**config.mk**
```make
export PLATFORM = asap7
export DESIGN_NAME = spi_frame_master
export DESIGN_NICKNAME = d
export VERILOG_FILES = /design/src/rtl/rgbw_pkg.sv /design/src/rtl/spi_clk_tick.sv /design/src/rtl/spi_frame_master.sv
export SDC_FILE = /design/constraint.sdc
export NUM_CORES = 1
export LEC_CHECK = 0
export BUFFER_PORTS_ARGS = -buffer_cell BUFx3_ASAP7_75t_R
export CORE_MARGIN = 1
export CORE_UTILIZATION = 53
export CORNER = BC
export CTS_CLUSTER_DIAMETER = 25
export DETAILED_ROUTE_END_ITERATION = 8
export HOLD_SLACK_MARGIN = 8.0
export PLACE_DENSITY = 0.77
export SLEW_MARGIN = 20
export SYNTH_ARGS = -nofsm -noshare
export SYNTH_HDL_FRONTEND = slang
export SYNTH_HIERARCHICAL = 1
export SYNTH_MINIMUM_KEEP_SIZE = 0
export SYNTH_SLANG_ARGS = --single-unit
```
**constraint.sdc**
```tcl
# times in ps, capacitances in fF
create_clock -name clk -period 267 [get_ports clk]
set_input_delay 0 -clock clk [delete_from_list [all_inputs] [get_ports clk]]
set_output_delay 0 -clock clk [all_outputs]
set_load 2 [all_outputs]
```
**src/rtl/rgbw_pkg.sv**
```systemverilog
// Shared RGBW lamp frame layout and SPI frame master state encoding.
package rgbw_pkg;

    localparam int IDX_LINT         = 0;
    localparam int IDX_RED          = 1;
    localparam int IDX_GREEN        = 2;
    localparam int IDX_BLUE         = 3;
    localparam int IDX_WHITE        = 4;
    localparam int IDX_COLOR        = 5;
    localparam int IDX_MODE         = 6;
    localparam int RGBW_FRAME_BYTES = 7;

    localparam logic [2:0] ST_IDLE  = 3'd0;
    localparam logic [2:0] ST_LOAD  = 3'd1;
    localparam logic [2:0] ST_SHIFT = 3'd2;
    localparam logic [2:0] ST_STALL = 3'd3;
    localparam logic [2:0] ST_END   = 3'd4;
    localparam logic [2:0] ST_GAP   = 3'd5;

endpackage

```
**src/rtl/spi_clk_tick.sv**
```systemverilog
// SPI half-period tick generator: rise/fall strobes every CLK_DIV cycles while enabled.
// Latency: first rise strobe CLK_DIV cycles after enable goes high; phase restarts low when disabled.
// Backpressure: none; the strobes are advisory and the caller decides what to do with them.
module spi_clk_tick #(
    parameter int CLK_DIV = 2
) (
    input  logic clk,
    input  logic reset,
    input  logic en,
    output logic rise,
    output logic fall
);

    localparam int CW = $clog2(CLK_DIV) + 1;

    logic [CW-1:0] cnt;
    logic          phase;
    logic          half_done;

    assign half_done = (cnt == CW'(CLK_DIV - 1));
    assign rise      = en && half_done && !phase;
    assign fall      = en && half_done && phase;

    always_ff @(posedge clk) begin
        if (!reset || !en) begin
            cnt   <= '0;
            phase <= 1'b0;
        end else if (half_done) begin
            cnt   <= '0;
            phase <= ~phase;
        end else begin
            cnt   <= cnt + CW'(1);
        end
    end

endmodule

```
**src/rtl/spi_frame_master.sv**
```systemverilog
// SPI mode-0 frame master: byte stream in, MSB-first sck/mosi/cs (active low) out.
// Latency: byte accepted at edge T drives cs low with its MSB at T+2; 16*CLK_DIV+1 clk per byte.
// Backpressure: tx_ready drops while the one-byte holding register is full.
module spi_frame_master
    import rgbw_pkg::*;
#(
    parameter int CLK_DIV     = 2,
    parameter int FRAME_BYTES = RGBW_FRAME_BYTES,
    parameter int CS_GAP      = 2
) (
    input  logic       clk,
    input  logic       reset,
    input  logic [7:0] tx_data,
    input  logic       tx_valid,
    input  logic       tx_last,
    output logic       tx_ready,
    output logic       sck,
    output logic       mosi,
    output logic       cs,
    output logic       busy,
    output logic [3:0] byte_cnt,
    output logic       frame_done
);

    localparam int GW = $clog2(CS_GAP) + 1;

    logic [2:0]    state;
    logic [7:0]    hold_dat;
    logic          hold_last;
    logic          hold_full;
    logic [7:0]    shift_dat;
    logic          shift_last;
    logic [2:0]    bit_cnt;
    logic [GW-1:0] gap_cnt;
    logic          tick_rise;
    logic          tick_fall;

    assign tx_ready = ~hold_full;

    spi_clk_tick #(
        .CLK_DIV (CLK_DIV)
    ) u_tick (
        .clk   (clk),
        .reset (reset),
        .en    (state == ST_SHIFT),
        .rise  (tick_rise),
        .fall  (tick_fall)
    );

    always_ff @(posedge clk) begin
        if (!reset) begin
            state      <= ST_IDLE;
            hold_dat   <= '0;
            hold_last  <= 1'b0;
            hold_full  <= 1'b0;
            shift_dat  <= '0;
            shift_last <= 1'b0;
            bit_cnt    <= '0;
            gap_cnt    <= '0;
            byte_cnt   <= '0;
            sck        <= 1'b0;
            mosi       <= 1'b0;
            cs         <= 1'b1;
            busy       <= 1'b0;
            frame_done <= 1'b0;
        end else begin
            frame_done <= 1'b0;

            if (tx_valid && !hold_full) begin
                hold_dat  <= tx_data;
                hold_last <= tx_last;
                hold_full <= 1'b1;
            end

            case (state)
                ST_IDLE: begin
                    if (hold_full) state <= ST_LOAD;
                end
                ST_LOAD: begin
                    shift_dat  <= hold_dat;
                    shift_last <= hold_last;
                    hold_full  <= 1'b0;
                    mosi       <= hold_dat[7];
                    cs         <= 1'b0;
                    busy       <= 1'b1;
                    bit_cnt    <= '0;
                    state      <= ST_SHIFT;
                end
                ST_SHIFT: begin
                    if (tick_rise) sck <= 1'b1;
                    if (tick_fall) begin
                        sck     <= 1'b0;
                        bit_cnt <= bit_cnt + 3'd1;
                        // On the last fall mosi keeps bit 0 so a stall holds the line steady.
                        if (bit_cnt == 3'd7) begin
                            byte_cnt <= byte_cnt + 4'd1;
                            if (shift_last || byte_cnt == 4'(FRAME_BYTES - 1))
                                state <= ST_END;
                            else if (hold_full)
                                state <= ST_LOAD;
                            else
                                state <= ST_STALL;
                        end else begin
                            shift_dat <= {shift_dat[6:0], shift_dat[7]};
                            mosi      <= shift_dat[6];
                        end
                    end
                end
                ST_STALL: begin
                    if (hold_full) state <= ST_LOAD;
                end
                ST_END: begin
                    cs         <= 1'b1;
                    mosi       <= 1'b0;
                    frame_done <= 1'b1;
                    gap_cnt    <= '0;
                    state      <= ST_GAP;
                end
                ST_GAP: begin
                    if (gap_cnt == GW'(CS_GAP - 1)) begin
                        busy     <= 1'b0;
                        byte_cnt <= '0;
                        state    <= ST_IDLE;
                    end else begin
                        gap_cnt  <= gap_cnt + GW'(1);
                    end
                end
                default: state <= ST_IDLE;
            endcase
        end
    end

endmodule

```
**asap7_excerpts/config.mk**
```make
# Excerpt of asap7/config.mk
# A value set with ?= is a default, which the design's own settings replace.
export DONT_USE_CELLS          = *x1p*_ASAP7* *xp*_ASAP7*
export DONT_USE_CELLS          += SDF* ICG*
export PLACE_DENSITY ?= 0.60
export MIN_ROUTING_LAYER       ?= M2
export MIN_CLK_ROUTING_LAYER   ?= M4
export MAX_ROUTING_LAYER       ?= M7
```
**asap7_excerpts/tech.lef**
```lef
# Excerpt of asap7/lef/asap7_tech_1x_201209.lef
LAYER M2
  TYPE ROUTING ;
  DIRECTION HORIZONTAL ;
  WIDTH 0.018 ;
  PITCH 0.045 0.036 ;
END M2
LAYER M3
  TYPE ROUTING ;
  DIRECTION VERTICAL ;
  PITCH 0.036 ;
  WIDTH 0.018 ;
END M3
LAYER M4
  TYPE ROUTING ;
  DIRECTION HORIZONTAL ;
  PITCH 0.048 ;
  WIDTH 0.024 ;
END M4
LAYER M5
  TYPE ROUTING ;
  DIRECTION VERTICAL ;
  PITCH 0.048 ;
  WIDTH 0.024 ;
END M5
LAYER M6
  TYPE ROUTING ;
  DIRECTION HORIZONTAL ;
  PITCH 0.064 ;
  WIDTH 0.032 ;
END M6
LAYER M7
  TYPE ROUTING ;
  DIRECTION VERTICAL ;
  PITCH 0.064 ;
  WIDTH 0.032 ;
  TYPE ROUTING ;
  DIRECTION VERTICAL ;
END M7
# Excerpt of asap7/lef/asap7sc7p5t_28_R_1x_220121a.lef
SITE asap7sc7p5t
  CLASS CORE ;
  SIZE 0.054 BY 0.270 ;
END asap7sc7p5t
```
**asap7_excerpts/setRC.tcl**
```tcl
# Excerpt of asap7/setRC.tcl
# Resistance in kohm and capacitance in fF, per um of wire. Final timing uses extracted values instead.
set_layer_rc -layer M2 -resistance 4.62311E-02 -capacitance 1.84542E-01
set_layer_rc -layer M3 -resistance 3.63251E-02 -capacitance 1.53955E-01
set_layer_rc -layer M4 -resistance 2.03083E-02 -capacitance 1.89434E-01
set_layer_rc -layer M5 -resistance 1.93005E-02 -capacitance 1.71593E-01
set_layer_rc -layer M6 -resistance 1.18619E-02 -capacitance 1.76146E-01
set_layer_rc -layer M7 -resistance 1.25311E-02 -capacitance 1.47030E-01
set_wire_rc -signal -resistance 3.23151E-02 -capacitance 1.73323E-01
set_wire_rc -clock -resistance 5.13971E-02 -capacitance 1.44549E-01
```
**asap7_excerpts/cells.lib**
```liberty
/* Excerpt of the cell library that the flow read, with its values unchanged. Cells: for some kinds
   of gate, the type with the most total area after synthesis (run 1). Some cells of the worst setup
   path after synthesis (run 1) are included. Some of that path's arcs have their delay table, with
   only the index points near the path's slews and loads. Of an arc's conditions, only those that
   set its delay on the path are kept. Units and nominal conditions, the same in each file, are
   given once. Other cells, attributes and tables are omitted. */
/* asap7/lib/NLDM/asap7sc7p5t_INVBUF_RVT_FF_nldm_220122.lib.gz */
library (asap7sc7p5t_INVBUF_RVT_FF_nldm_211120) {
  delay_model : table_lookup;
  capacitive_load_unit (1,ff);
  leakage_power_unit : "1pW";
  time_unit : "1ps";
  voltage_unit : "1V";
  nom_temperature : 0;
  nom_voltage : 0.77;
  operating_conditions (PVT_0P77V_0C) {
    process : 1;
    temperature : 0;
    voltage : 0.77;
  }
  lu_table_template (delay_template_7x7_x1) {
    variable_1 : input_net_transition;
    variable_2 : total_output_net_capacitance;
  }
  cell (BUFx6f_ASAP7_75t_R) {
    area : 0.1458;
    leakage_power () {
      value : 260.93;
    }
    pin (Y) {
      direction : output;
      function : "A";
      max_capacitance : 184.32;
      timing () {
        related_pin : "A";
        timing_sense : positive_unate;
        timing_type : combinational;
        cell_rise (delay_template_7x7_x1) {
          index_1 ("10, 20, 40");
          index_2 ("5.76, 11.52, 23.04");
          values ( \
            "14.4453, 17.3573, 22.7503", \
            "17.0001, 19.9247, 25.3504", \
            "20.5212, 23.5191, 28.9429" \
          );
        }
      }
    }
    pin (A) {
      direction : input;
      capacitance : 1.33316;
    }
  }
  cell (INVx3_ASAP7_75t_R) {
    area : 0.0729;
    pin (Y) {
      direction : output;
      function : "!A";
      max_capacitance : 92.16;
      timing () {
        related_pin : "A";
        timing_sense : negative_unate;
        timing_type : combinational;
        cell_fall (delay_template_7x7_x1) {
          index_1 ("5, 10, 20");
          index_2 ("2.88, 5.76, 11.52");
          values ( \
            "5.15738, 7.41293, 11.901", \
            "6.47355, 8.99894, 13.435", \
            "8.23703, 11.5694, 16.7122" \
          );
        }
      }
    }
    pin (A) {
      direction : input;
      capacitance : 1.95945;
    }
  }
}
/* asap7/lib/NLDM/asap7sc7p5t_OA_RVT_FF_nldm_211120.lib.gz */
library (asap7sc7p5t_OA_RVT_FF_nldm_211120) {
  lu_table_template (delay_template_7x7_x1) {
    variable_1 : input_net_transition;
    variable_2 : total_output_net_capacitance;
  }
  cell (OA211x2_ASAP7_75t_R) {
    area : 0.11664;
    leakage_power () {
      value : 109.87;
    }
    pin (Y) {
      direction : output;
      function : "(A1 * B * C) + (A2 * B * C)";
      max_capacitance : 92.16;
      timing () {
        related_pin : "B";
        timing_sense : positive_unate;
        timing_type : combinational;
        when : "(A1 * !A2 * C)";
        cell_rise (delay_template_7x7_x1) {
          index_1 ("5, 10, 20");
          index_2 ("1.44, 2.88");
          values ( \
            "19.9853, 22.859", \
            "21.0047, 23.8775", \
            "23.1398, 26.0131" \
          );
        }
      }
    }
    pin (A1) {
      direction : input;
      capacitance : 0.541166;
    }
    pin (A2) {
      direction : input;
      capacitance : 0.570419;
    }
    pin (B) {
      direction : input;
      capacitance : 0.437017;
    }
    pin (C) {
      direction : input;
      capacitance : 0.447261;
    }
  }
}
/* asap7/lib/NLDM/asap7sc7p5t_SIMPLE_RVT_FF_nldm_211120.lib.gz */
library (asap7sc7p5t_SIMPLE_RVT_FF_nldm_250407) {
  lu_table_template (delay_template_7x7) {
    variable_1 : input_net_transition;
    variable_2 : total_output_net_capacitance;
  }
  cell (AND4x2_ASAP7_75t_R) {
    area : 0.11664;
    pin (Y) {
      direction : output;
      function : "(A * B * C * D)";
      max_capacitance : 92.16;
      timing () {
        related_pin : "D";
        timing_sense : positive_unate;
        timing_type : combinational;
        cell_rise (delay_template_7x7) {
          index_1 ("10, 20, 40");
          index_2 ("1.44, 2.88, 5.76, 11.52");
          values ( \
            "26.9154, 30.1883, 35.5136, 44.4924", \
            "27.9629, 31.232, 36.5554, 45.5351", \
            "29.6108, 32.9151, 38.2894, 47.305" \
          );
        }
      }
    }
    pin (A) {
      direction : input;
      capacitance : 0.656848;
    }
    pin (B) {
      direction : input;
      capacitance : 0.613642;
    }
    pin (C) {
      direction : input;
      capacitance : 0.611367;
    }
    pin (D) {
      direction : input;
      capacitance : 0.629098;
    }
  }
  cell (NAND2x1_ASAP7_75t_R) {
    area : 0.08748;
    cell_leakage_power : 73.0228;
    leakage_power () {
      value : 73.0228;
    }
    pin (Y) {
      direction : output;
      function : "(!A) + (!B)";
      max_capacitance : 46.08;
    }
    pin (A) {
      direction : input;
      capacitance : 1.07898;
    }
    pin (B) {
      direction : input;
      capacitance : 1.08055;
    }
  }
  cell (OR3x1_ASAP7_75t_R) {
    area : 0.08748;
    pin (Y) {
      direction : output;
      function : "(A) + (B) + (C)";
      max_capacitance : 46.08;
      timing () {
        related_pin : "A";
        timing_sense : positive_unate;
        timing_type : combinational;
        cell_fall (delay_template_7x7) {
          index_1 ("5, 10");
          index_2 ("0.72, 1.44");
          values ( \
            "17.9991, 20.5635", \
            "19.2306, 21.7854" \
          );
        }
      }
    }
    pin (A) {
      direction : input;
      capacitance : 0.653695;
    }
    pin (B) {
      direction : input;
      capacitance : 0.613187;
    }
    pin (C) {
      direction : input;
      capacitance : 0.646268;
    }
  }
}
/* asap7/lib/NLDM/asap7sc7p5t_SEQ_RVT_FF_nldm_220123.lib */
library (asap7sc7p5t_SEQ_RVT_FF_nldm_220123) {
  lu_table_template (delay_template_7x7) {
    variable_1 : input_net_transition;
    variable_2 : total_output_net_capacitance;
  }
  cell (DFFHQNx1_ASAP7_75t_R) {
    area : 0.2916;
    leakage_power () {
      value : 150.698;
    }
    pin (QN) {
      direction : output;
      function : "IQN";
      max_capacitance : 46.08;
      timing () {
        related_pin : "CLK";
        timing_sense : non_unate;
        timing_type : rising_edge;
        cell_rise (delay_template_7x7) {
          index_1 ("5, 10");
          index_2 ("0.72, 1.44");
          values ( \
            "33.7549, 37.0862", \
            "35.3278, 38.6193" \
          );
        }
      }
    }
    pin (CLK) {
      direction : input;
      capacitance : 0.52201;
    }
    pin (D) {
      direction : input;
      capacitance : 0.62135;
    }
    ff (IQN,IQNN) {
      clocked_on : "CLK";
      next_state : "!D";
    }
  }
}
```
; ---- Cells and area after synthesis (run 1), for the excerpt's cell types
[synth_cell_usage]
columns = cell, count, area_um2
row1 = DFFHQNx1, 39, 11.372
row2 = OA211x2, 26, 3.033
row3 = NAND2x1, 23, 2.012
row4 = BUFx6f, 6, 0.875
row5 = OR3x1, 6, 0.525
row6 = AND4x2, 3, 0.350
row7 = INVx3, 2, 0.146
row8 = other types (27), 110, 9.900
row9 = all cells, 215, 28.212

; ---- Slew, load and delay along the worst setup path after synthesis (run 1)
; No wires, ideal clock.
[synth_launch]
path_type = register -> register
launch_clk_at_ps = 0.0
[synth_arcs]
columns = cell, pins, edges, input_slew_ps, fanout, load_fF, arc_delay_ps, out_arrival_ps
row1 = DFFHQNx1, CLK to QN, rise to rise, 0.0, 1, 1.33, 35.1, 35.1
row2 = BUFx6f, A to Y, rise to rise, 16.7, 9, 7.31, 16.9, 52.0
row3 = INVx3, A to Y, rise to fall, 10.9, 5, 3.15, 6.9, 58.9
row4 = OR3x1, A to Y, fall to fall, 8.1, 1, 1.33, 20.9, 79.8
row5 = BUFx6f, A to Y, fall to fall, 11.9, 7, 6.30, 15.8, 95.6
row6 = INVx2, A to Y, fall to rise, 8.8, 5, 3.65, 9.2, 104.8
row7 = BUFx3, A to Y, rise to rise, 12.8, 13, 10.88, 23.1, 127.9
row8 = AND4x2, D to Y, rise to rise, 24.7, 4, 3.08, 32.0, 159.9
row9 = INVx1, A to Y, rise to fall, 17.3, 1, 0.63, 6.7, 166.6
row10 = OR4x1, D to Y, fall to fall, 7.7, 4, 2.95, 33.7, 200.3
row11 = AO21x1, A2 to Y, fall to fall, 21.3, 1, 1.33, 19.6, 219.9
row12 = BUFx6f, A to Y, fall to fall, 10.3, 8, 8.47, 16.4, 236.3
row13 = BUFx6f, A to Y, fall to fall, 10.6, 10, 7.03, 15.8, 252.0
row14 = NAND2x1, B to Y, fall to rise, 9.4, 1, 0.44, 6.8, 258.8
row15 = OA211x2, B to Y, rise to rise, 10.8, 1, 0.62, 19.6, 278.4
[synth_capture]
arrival_ps = 278.4
required_time_ps = 251.8
slack_ps = -26.6

==> run_results.csv, run 1 <==
group,metric,value,unit
run_status,status,"complete, no violations",
floorplan,chipWidth,9.295,um
timing,slew_headroom,64.18,%
routing,drt-initial-drc-count,63,
power_and_ir_drop,power_density,23920,mW/mm^2
critical_path,arrival,287,ps
critical_path,max_stage_delay,49,ps
timing,rsz0062_at_grt,"no",
yosys,synth_area_leader_cell,"DFFHQNx1",
clock_network,clkTransAtPathRegs,30,ps
yosys,async_flop_share,0,%
yosys,syn_avg_cell_area,0.1312,um^2
global_routing,grt_pass1_wl,809,um
critical_path,end_kind,"flop",
clock_network,cts_tree,"built",
timing,max_freq,3.927,GHz
yosys,synth_area_leaders,"DFFHQNx1, OA211x2, NAND2x1",
timing,worst_slew_pin_slew,114.6,ps
global_routing,grt_max_degree,28,
placement,dpl_cell_area,30.88,um^2
yosys,yosys.cell_count.top_type,"DFFHQNx1",
yosys,synth_warnings,33,
critical_path,path_cells,"INVx4, OR3x1, INVx5, AND4x2, INVx1, OR4x1, AO21x1, BUFx3, NAND2x1, OA211x2",
routing,avgViaCountPerCell,6.483,
power_and_ir_drop,p_leak,22.68,nW
critical_path,critical_path.max_fanout,16,
power_and_ir_drop,ir_worst_vdd,0.004892,V
hold_path,hold_class,"input port to flop",
critical_path,start_kind,"flop",
routing,routed_wirelength,501,um
floorplan,fp.dieH,9.295,um
timing,setup_viol,0,
clock_network,htreeDepth,2,
global_routing,overflow,0,
yosys,syn_area,28.21,um^2
placement,dp_worst_setup_slack,12.49,ps
yosys,synth_seq_area_share,40.31,%
yosys,synth_cell_types,34,
yosys,synth_top_area_share,40.31,%
timing,post-route-period-util,95.36,%
floorplan,die_area,86.40,um^2
final_layout,fin_area,34.76,um^2
routing,firstDrtPassIters,3,
floorplan,start_util,55.54,%
clock_network,cts_buffer_depth,2,
routing,drcViolationCount,0,
final_layout,finalNetCount,282,
timing,worst_slack,12.38,ps
critical_path,crit_family,"simple AND/OR/NAND/NOR gates",
final_layout,drive_gt1_share,50.55,%
floorplan,ios,22,
yosys,synthFlopType,"DFFHQNx1",
yosys,ys_ff_latch,39,
yosys,synthCells,215,
critical_path,crit_type,"flop to flop",
critical_path,crit_slowest_cell,"DFFHQNx1",
timing,maxSlewViolCount,0,
clock_network,cts_buffers,5,
timing,period_needed,254.6,ps
run,maxCapViolations,0,
final_layout,n_antenna_cell,0,
final_layout,syn_to_final_growth,23.21,%
clock_network,clockRootBuffer,"BUFx2",
timing,fin_worst_skew,4.059,ps
routing,num_vias,2094,
global_routing,grt_pass1_vias,1860,
yosys,syn_nets,227,
critical_path,worstPathRequired,300,ps
timing,finalHoldViolations,0,
yosys,yosys-top-cells-count,"DFFHQNx1, OA211x2, NAND2x1",
routing,antenna_left,0,
critical_path,path_buf_inv,4,
clock_network,clock-sinks,39,
floorplan,coreArea,50.80,um^2
placement,dp_hpwl,322,um
placement,portBuffers,21,
clock_network,clock_latency,41,ps
floorplan,rows,26,
global_routing,track_usage,7.273,%
routing,post_drt_wl_per_cell,1.551,um
placement,place.gp.congestion,0.4976,
==> sequential cells by signal, summed over array words and instances (netlist names), 2 cells and up <==
| register | cells |
|---|---|
| u_tick/cnt | 2 |
| gap_cnt | 2 |
| state | 3 |
| bit_cnt | 3 |
| byte_cnt | 4 |
| hold_dat | 8 |
| shift_dat | 8 |
==> per-layer routing <==
layer / part of all wire (%) / GRT usage [%] / wire [um]
M7: 0 / 0 / 0
M6: 0 / 0 / 0
M5: 3.0 / 2.349 / 15
M4: 8.8 / 3.141 / 44
M3: 46 / 13.07 / 231
M2: 42 / 17.06 / 210
==> power breakdown <==
group	switching [mW]	internal [mW]	leakage (nW)
Sequential	0.0312	0.288	6.33
Combinational	0.140	0.143	15.0
Clock	0.0798	0.150	1.36
==> metrics by stage <==
step	hold slack, ps	util (%)	TNS (ps)	total power [mW]	instances
4_1_cts	10.66	68.43	0	0.8301	323
6_report	11.67	68.43	0	0.8314	323
3_5_place_dp	21.65	60.79	0	0.5914	282
3_3_place_gp	21.53	60.79	0	0.5902	282
5_1_grt	9.551	68.43	0	0.8512	323
2_1_floorplan	0.2421	-	-35.67	0.5809	215
==> worst register-to-register path: stages, from the launching register on <==
cell and delay [ps]:
DFFHQNx1 49, INVx4 9, OR3x1 30, INVx5 7
AND4x2 29, INVx1 8, OR4x1 32, AO21x1 22
BUFx3 26, NAND2x1 14, OA211x2 20
==> final timing paths <==
path | from | end | slack, ps | cells past startpoint
worst max-delay path | state[0]$_SDFFE_PN0P_ | shift_dat[1]$_SDFFE_PN0P_ | 12 | 10
worst max register to register | state[0]$_SDFFE_PN0P_ | shift_dat[1]$_SDFFE_PN0P_ | 12 | 10
worst min-delay path | tx_data[2] | hold_dat[2]$_SDFFE_PN0P_ | 12 | 5
worst min register to register | u_tick/cnt[0]$_SDFF_PP0_ | u_tick/cnt[0]$_SDFF_PP0_ | 47 | 1
==> what timing repair did <==
| action | in CTS | in global routing |
|---|---|---|
| hold buffers | 33 | 0 |
| gates resized for setup | 0 | 0 |
| hold endpoints to repair | 30 | 0 |
| setup buffers | 0 | 0 |
==> layout by cell type, fill, tap and decap left out, types with 2 or more instances in the layout <==
cell / Yosys / routed
AND3x1: 8 / 8
INVx2: 4 / 3
NAND2x1: 23 / 22
INVx1: 20 / 20
AND2x2: 8 / 8
BUFx2: 5 / 38
AO21x1: 8 / 8
NOR2x1: 5 / 5
AND5x1: 2 / 2
OR4x1: 5 / 5
DFFHQNx1: 39 / 39
BUFx24: 0 / 2
OR5x1: 2 / 2
OA211x2: 26 / 26
OA21x2: 10 / 10
OR3x1: 6 / 6
AOI21x1: 3 / 3
AND4x2: 3 / 3
OAI21x1: 7 / 7
OR3x2: 2 / 2
AND4x1: 3 / 3
BUFx3: 1 / 27
OR2x2: 7 / 7
==> cell families after synthesis <==
kind of cell / after synthesis / share of synthesized area [%]
AND/OR/NAND/NOR: 76 / 25.06
AO/OA/AOI/OAI: 61 / 24.91
flip-flops: 39 / 40.31
buffers and inverters: 38 / 9.147
XOR/XNOR: 1 / 0.5685
==> layout make-up <==
type	count	area, um^2
Sequential cell	39	11.37
Tap cell	52	1.516
Clock buffer	8	1.473
Inverter	26	1.312
Timing Repair Buffer	60	4.768
Multi-Input combinational cell	138	14.32
Fill cell	270	16.04
Note: power is estimated with default switching activity, not from simulation.
==> run 2: changes to the inputs <==
--- a/config.mk
+++ b/config.mk
@@ -5,15 +5,14 @@
 export SDC_FILE = /design/constraint.sdc
 export NUM_CORES = 1
 export LEC_CHECK = 0
-export BUFFER_PORTS_ARGS = -buffer_cell BUFx3_ASAP7_75t_R
 export CORE_MARGIN = 1
-export CORE_UTILIZATION = 53
+export CORE_UTILIZATION = 56
 export CORNER = BC
 export CTS_CLUSTER_DIAMETER = 25
 export DETAILED_ROUTE_END_ITERATION = 8
+export DONT_BUFFER_PORTS = 1
 export HOLD_SLACK_MARGIN = 8.0
 export PLACE_DENSITY = 0.77
-export SLEW_MARGIN = 20
 export SYNTH_ARGS = -nofsm -noshare
 export SYNTH_HDL_FRONTEND = slang
 export SYNTH_HIERARCHICAL = 1
==> run 2 against run 1 <==
- worst hold slack better by 2.0 ps
- via count up 1.1%
- routed wire length up 6.0%
- clock power is 52% lower
- first-iteration DRC count up 32%
- clock-buffer cell count is 2 lower
- cell count decreased by 4.0%
- worst setup slack got worse by 1.0 ps
- cell area is 5.9% lower
- sequential cell count is the same
- maximum frequency shrank 0.40%
- critical path type unchanged
- largest power group unchanged
- highest routed layer unchanged
==> run_results.csv, run 2 (same netlist as run 1, synthesis figures left out) <==
group,metric,value,unit
final_layout,instances_no_fill,310,
routing,drcViolationCount,0,
timing,whs,13.72,ps
critical_path,max_stage_delay,50,ps
global_routing,track_usage,8.770,%
placement,portBuffers,0,
timing,worst_slew_pin_slew,114.2,ps
clock_network,clkTransAtPathRegs,29,ps
clock_network,cts_buffers,5,
global_routing,grt_pass1_wl,902,um
clock_network,post-cts-setup-buffers,0,
routing,num_vias,2117,
critical_path,arrival,287,ps
power_and_ir_drop,power_density,21580,mW/mm^2
floorplan,fp.dieH,9.097,um
critical_path,critical_path.max_fanout,16,
clock_network,cts_resized,0,
timing,setup_tns,0,ps
critical_path,path_buf_inv,4,
critical_path,crit_slowest_cell,"DFFHQNx1",
placement,place.gp.congestion,0.5569,
timing,rsz0062_at_grt,"no",
critical_path,crit_type,"flop to flop",
run_status,status,"complete, no violations",
final_layout,final_cell_mix,"BUFx2, DFFHQNx1, OA211x2, NAND2x1, INVx1",
final_layout,syn_to_final_growth,15.92,%
critical_path,path_cells,"INVx4, OR3x1, INVx5, AND4x2, INVx1, OR4x1, AO21x1, BUFx3, NAND2x1, OA211x2",
floorplan,coreArea,47.39,um^2
routing,post_drt_wl_per_cell,1.713,um
final_layout,reg.largest.list,"hold_dat: 8 flops, shift_dat: 8 flops, byte_cnt: 4 flops",
routing,drt-initial-drc-count,83,
critical_path,end_kind,"flop",
routing,m4_length,50,um
clock_network,htreeDepth,2,
critical_path,worstPathRequired,298,ps
floorplan,chipWidth,9.097,um
placement,placed_cells,259,
power_and_ir_drop,p_comb_share,39.0,%
placement,dp_hpwl,344.4,um
floorplan,start_util,59.54,%
timing,period_needed,255.6,ps
final_layout,layout.cells.most_common,"BUFx2",
final_layout,finalNetCount,271,
timing,maxSlewViolCount,0,
global_routing,overflow,0,
power_and_ir_drop,switching_share,35.18,%
timing,finalHoldViolations,0,
hold_path,hold_class,"input port to flop",
clock_network,cts_tree,"built",
timing,setup_viol,0,
critical_path,start_kind,"flop",
run,maxCapViolations,0,
final_layout,drive_gt1_share,48.46,%
power_and_ir_drop,p_leak,20.40,nW
power_and_ir_drop,p_clk_share,15.7,%
clock_network,clock-sinks,39,
routing,wl_m2,190,um
routing,firstDrtPassIters,4,
clock_network,cts_buffer_depth,2,
routing,routed_wirelength,531,um
routing,avgViaCountPerCell,6.829,
timing,slew_headroom,64.32,%
routing,wl_m3,276,um
clock_network,clock_latency,40,ps
timing,post-route-period-util,95.74,%
critical_path,crit_family,"simple AND/OR/NAND/NOR gates",
clock_network,cts_hold_buf,43,
global_routing,grt_pass1_vias,2074,
timing,max_freq,3.912,GHz
timing,fin_worst_skew,4.498,ps
power_and_ir_drop,p_int,0.4573,mW
global_routing,grt_max_degree,38,
power_and_ir_drop,power,0.7056,mW
clock_network,clockRootBuffer,"BUFx2",
routing,antenna_left,0,
power_and_ir_drop,sequentialPowerShare,45.4,%
power_and_ir_drop,ir_worst_vdd,0.004843,V
floorplan,ios,22,
floorplan,rows,25,
floorplan,die_area,82.76,um^2
power_and_ir_drop,p_switching,0.2482,mW
final_layout,n_antenna_cell,0,
==> run 2: cell count changes in the layout (fill, tap and decap cells not counted) <==
cell | before | now
BUFx3 | 27 | 6
BUFx2 | 38 | 49
BUFx24 | 2 | 0
INVx3 | 1 | 3
BUFx12 | 1 | 0
==> run 2: cell type report <==
cell class / count / area, um^2
Tap cell: 50 / 1.458
Clock buffer: 6 / 0.4374
Fill cell: 214 / 14.68
Sequential cell: 39 / 11.37
Clock inverter: 2 / 0.1458
Inverter: 26 / 1.312
Timing Repair Buffer: 49 / 3.660
Multi-Input combinational cell: 138 / 14.32
==> run 2: worst paths after layout <==
check	depth (start not counted)	slack, ps	endpoint	startpoint
max	10	11	shift_dat[5]$_SDFFE_PN0P_	state[0]$_SDFFE_PN0P_
min	5	14	hold_dat[3]$_SDFFE_PN0P_	tx_data[3]
max reg2reg	10	11	shift_dat[5]$_SDFFE_PN0P_	state[0]$_SDFFE_PN0P_
min reg2reg	1	46	u_tick/cnt[0]$_SDFF_PP0_	u_tick/cnt[0]$_SDFF_PP0_
==> run 2: stage by stage <==
stage	setup slack [ps]	utilization [%]	instance area [um^2]
finish	11.37	69.02	32.70
global route	3.033	69.02	32.70
CTS	13.18	69.02	32.70
detailed placement	13.26	61.17	28.99
global placement	18.50	61.17	28.99
floorplan	-11.27	-	28.62
==> run 2: worst min-delay path: cells and delay by family <==
kind	cells	cell delay, ps
AOI/OAI and AO/OA	1	21
buffers and inverters	4	47
==> run 2: metal layers <==
layer	vias up	GRT usage (%)	part of all wire, %
M1	842	-	-
M2	1132	18.02	36
M3	127	18.81	52
M4	16	3.388	9.4
M5	0	2.095	2.8
M6	0	0	0
M7	-	0	0
==> run 2: power groups by stage <==
stage	combinational, mW	sequential, mW	clock (mW)
after CTS	0.271	0.320	0.109
final	0.275	0.320	0.111
after global routing	0.287	0.322	0.115
after global placement	0.242	0.328	0
after floorplan	0.256	0.325	0
after detailed placement	0.247	0.329	0
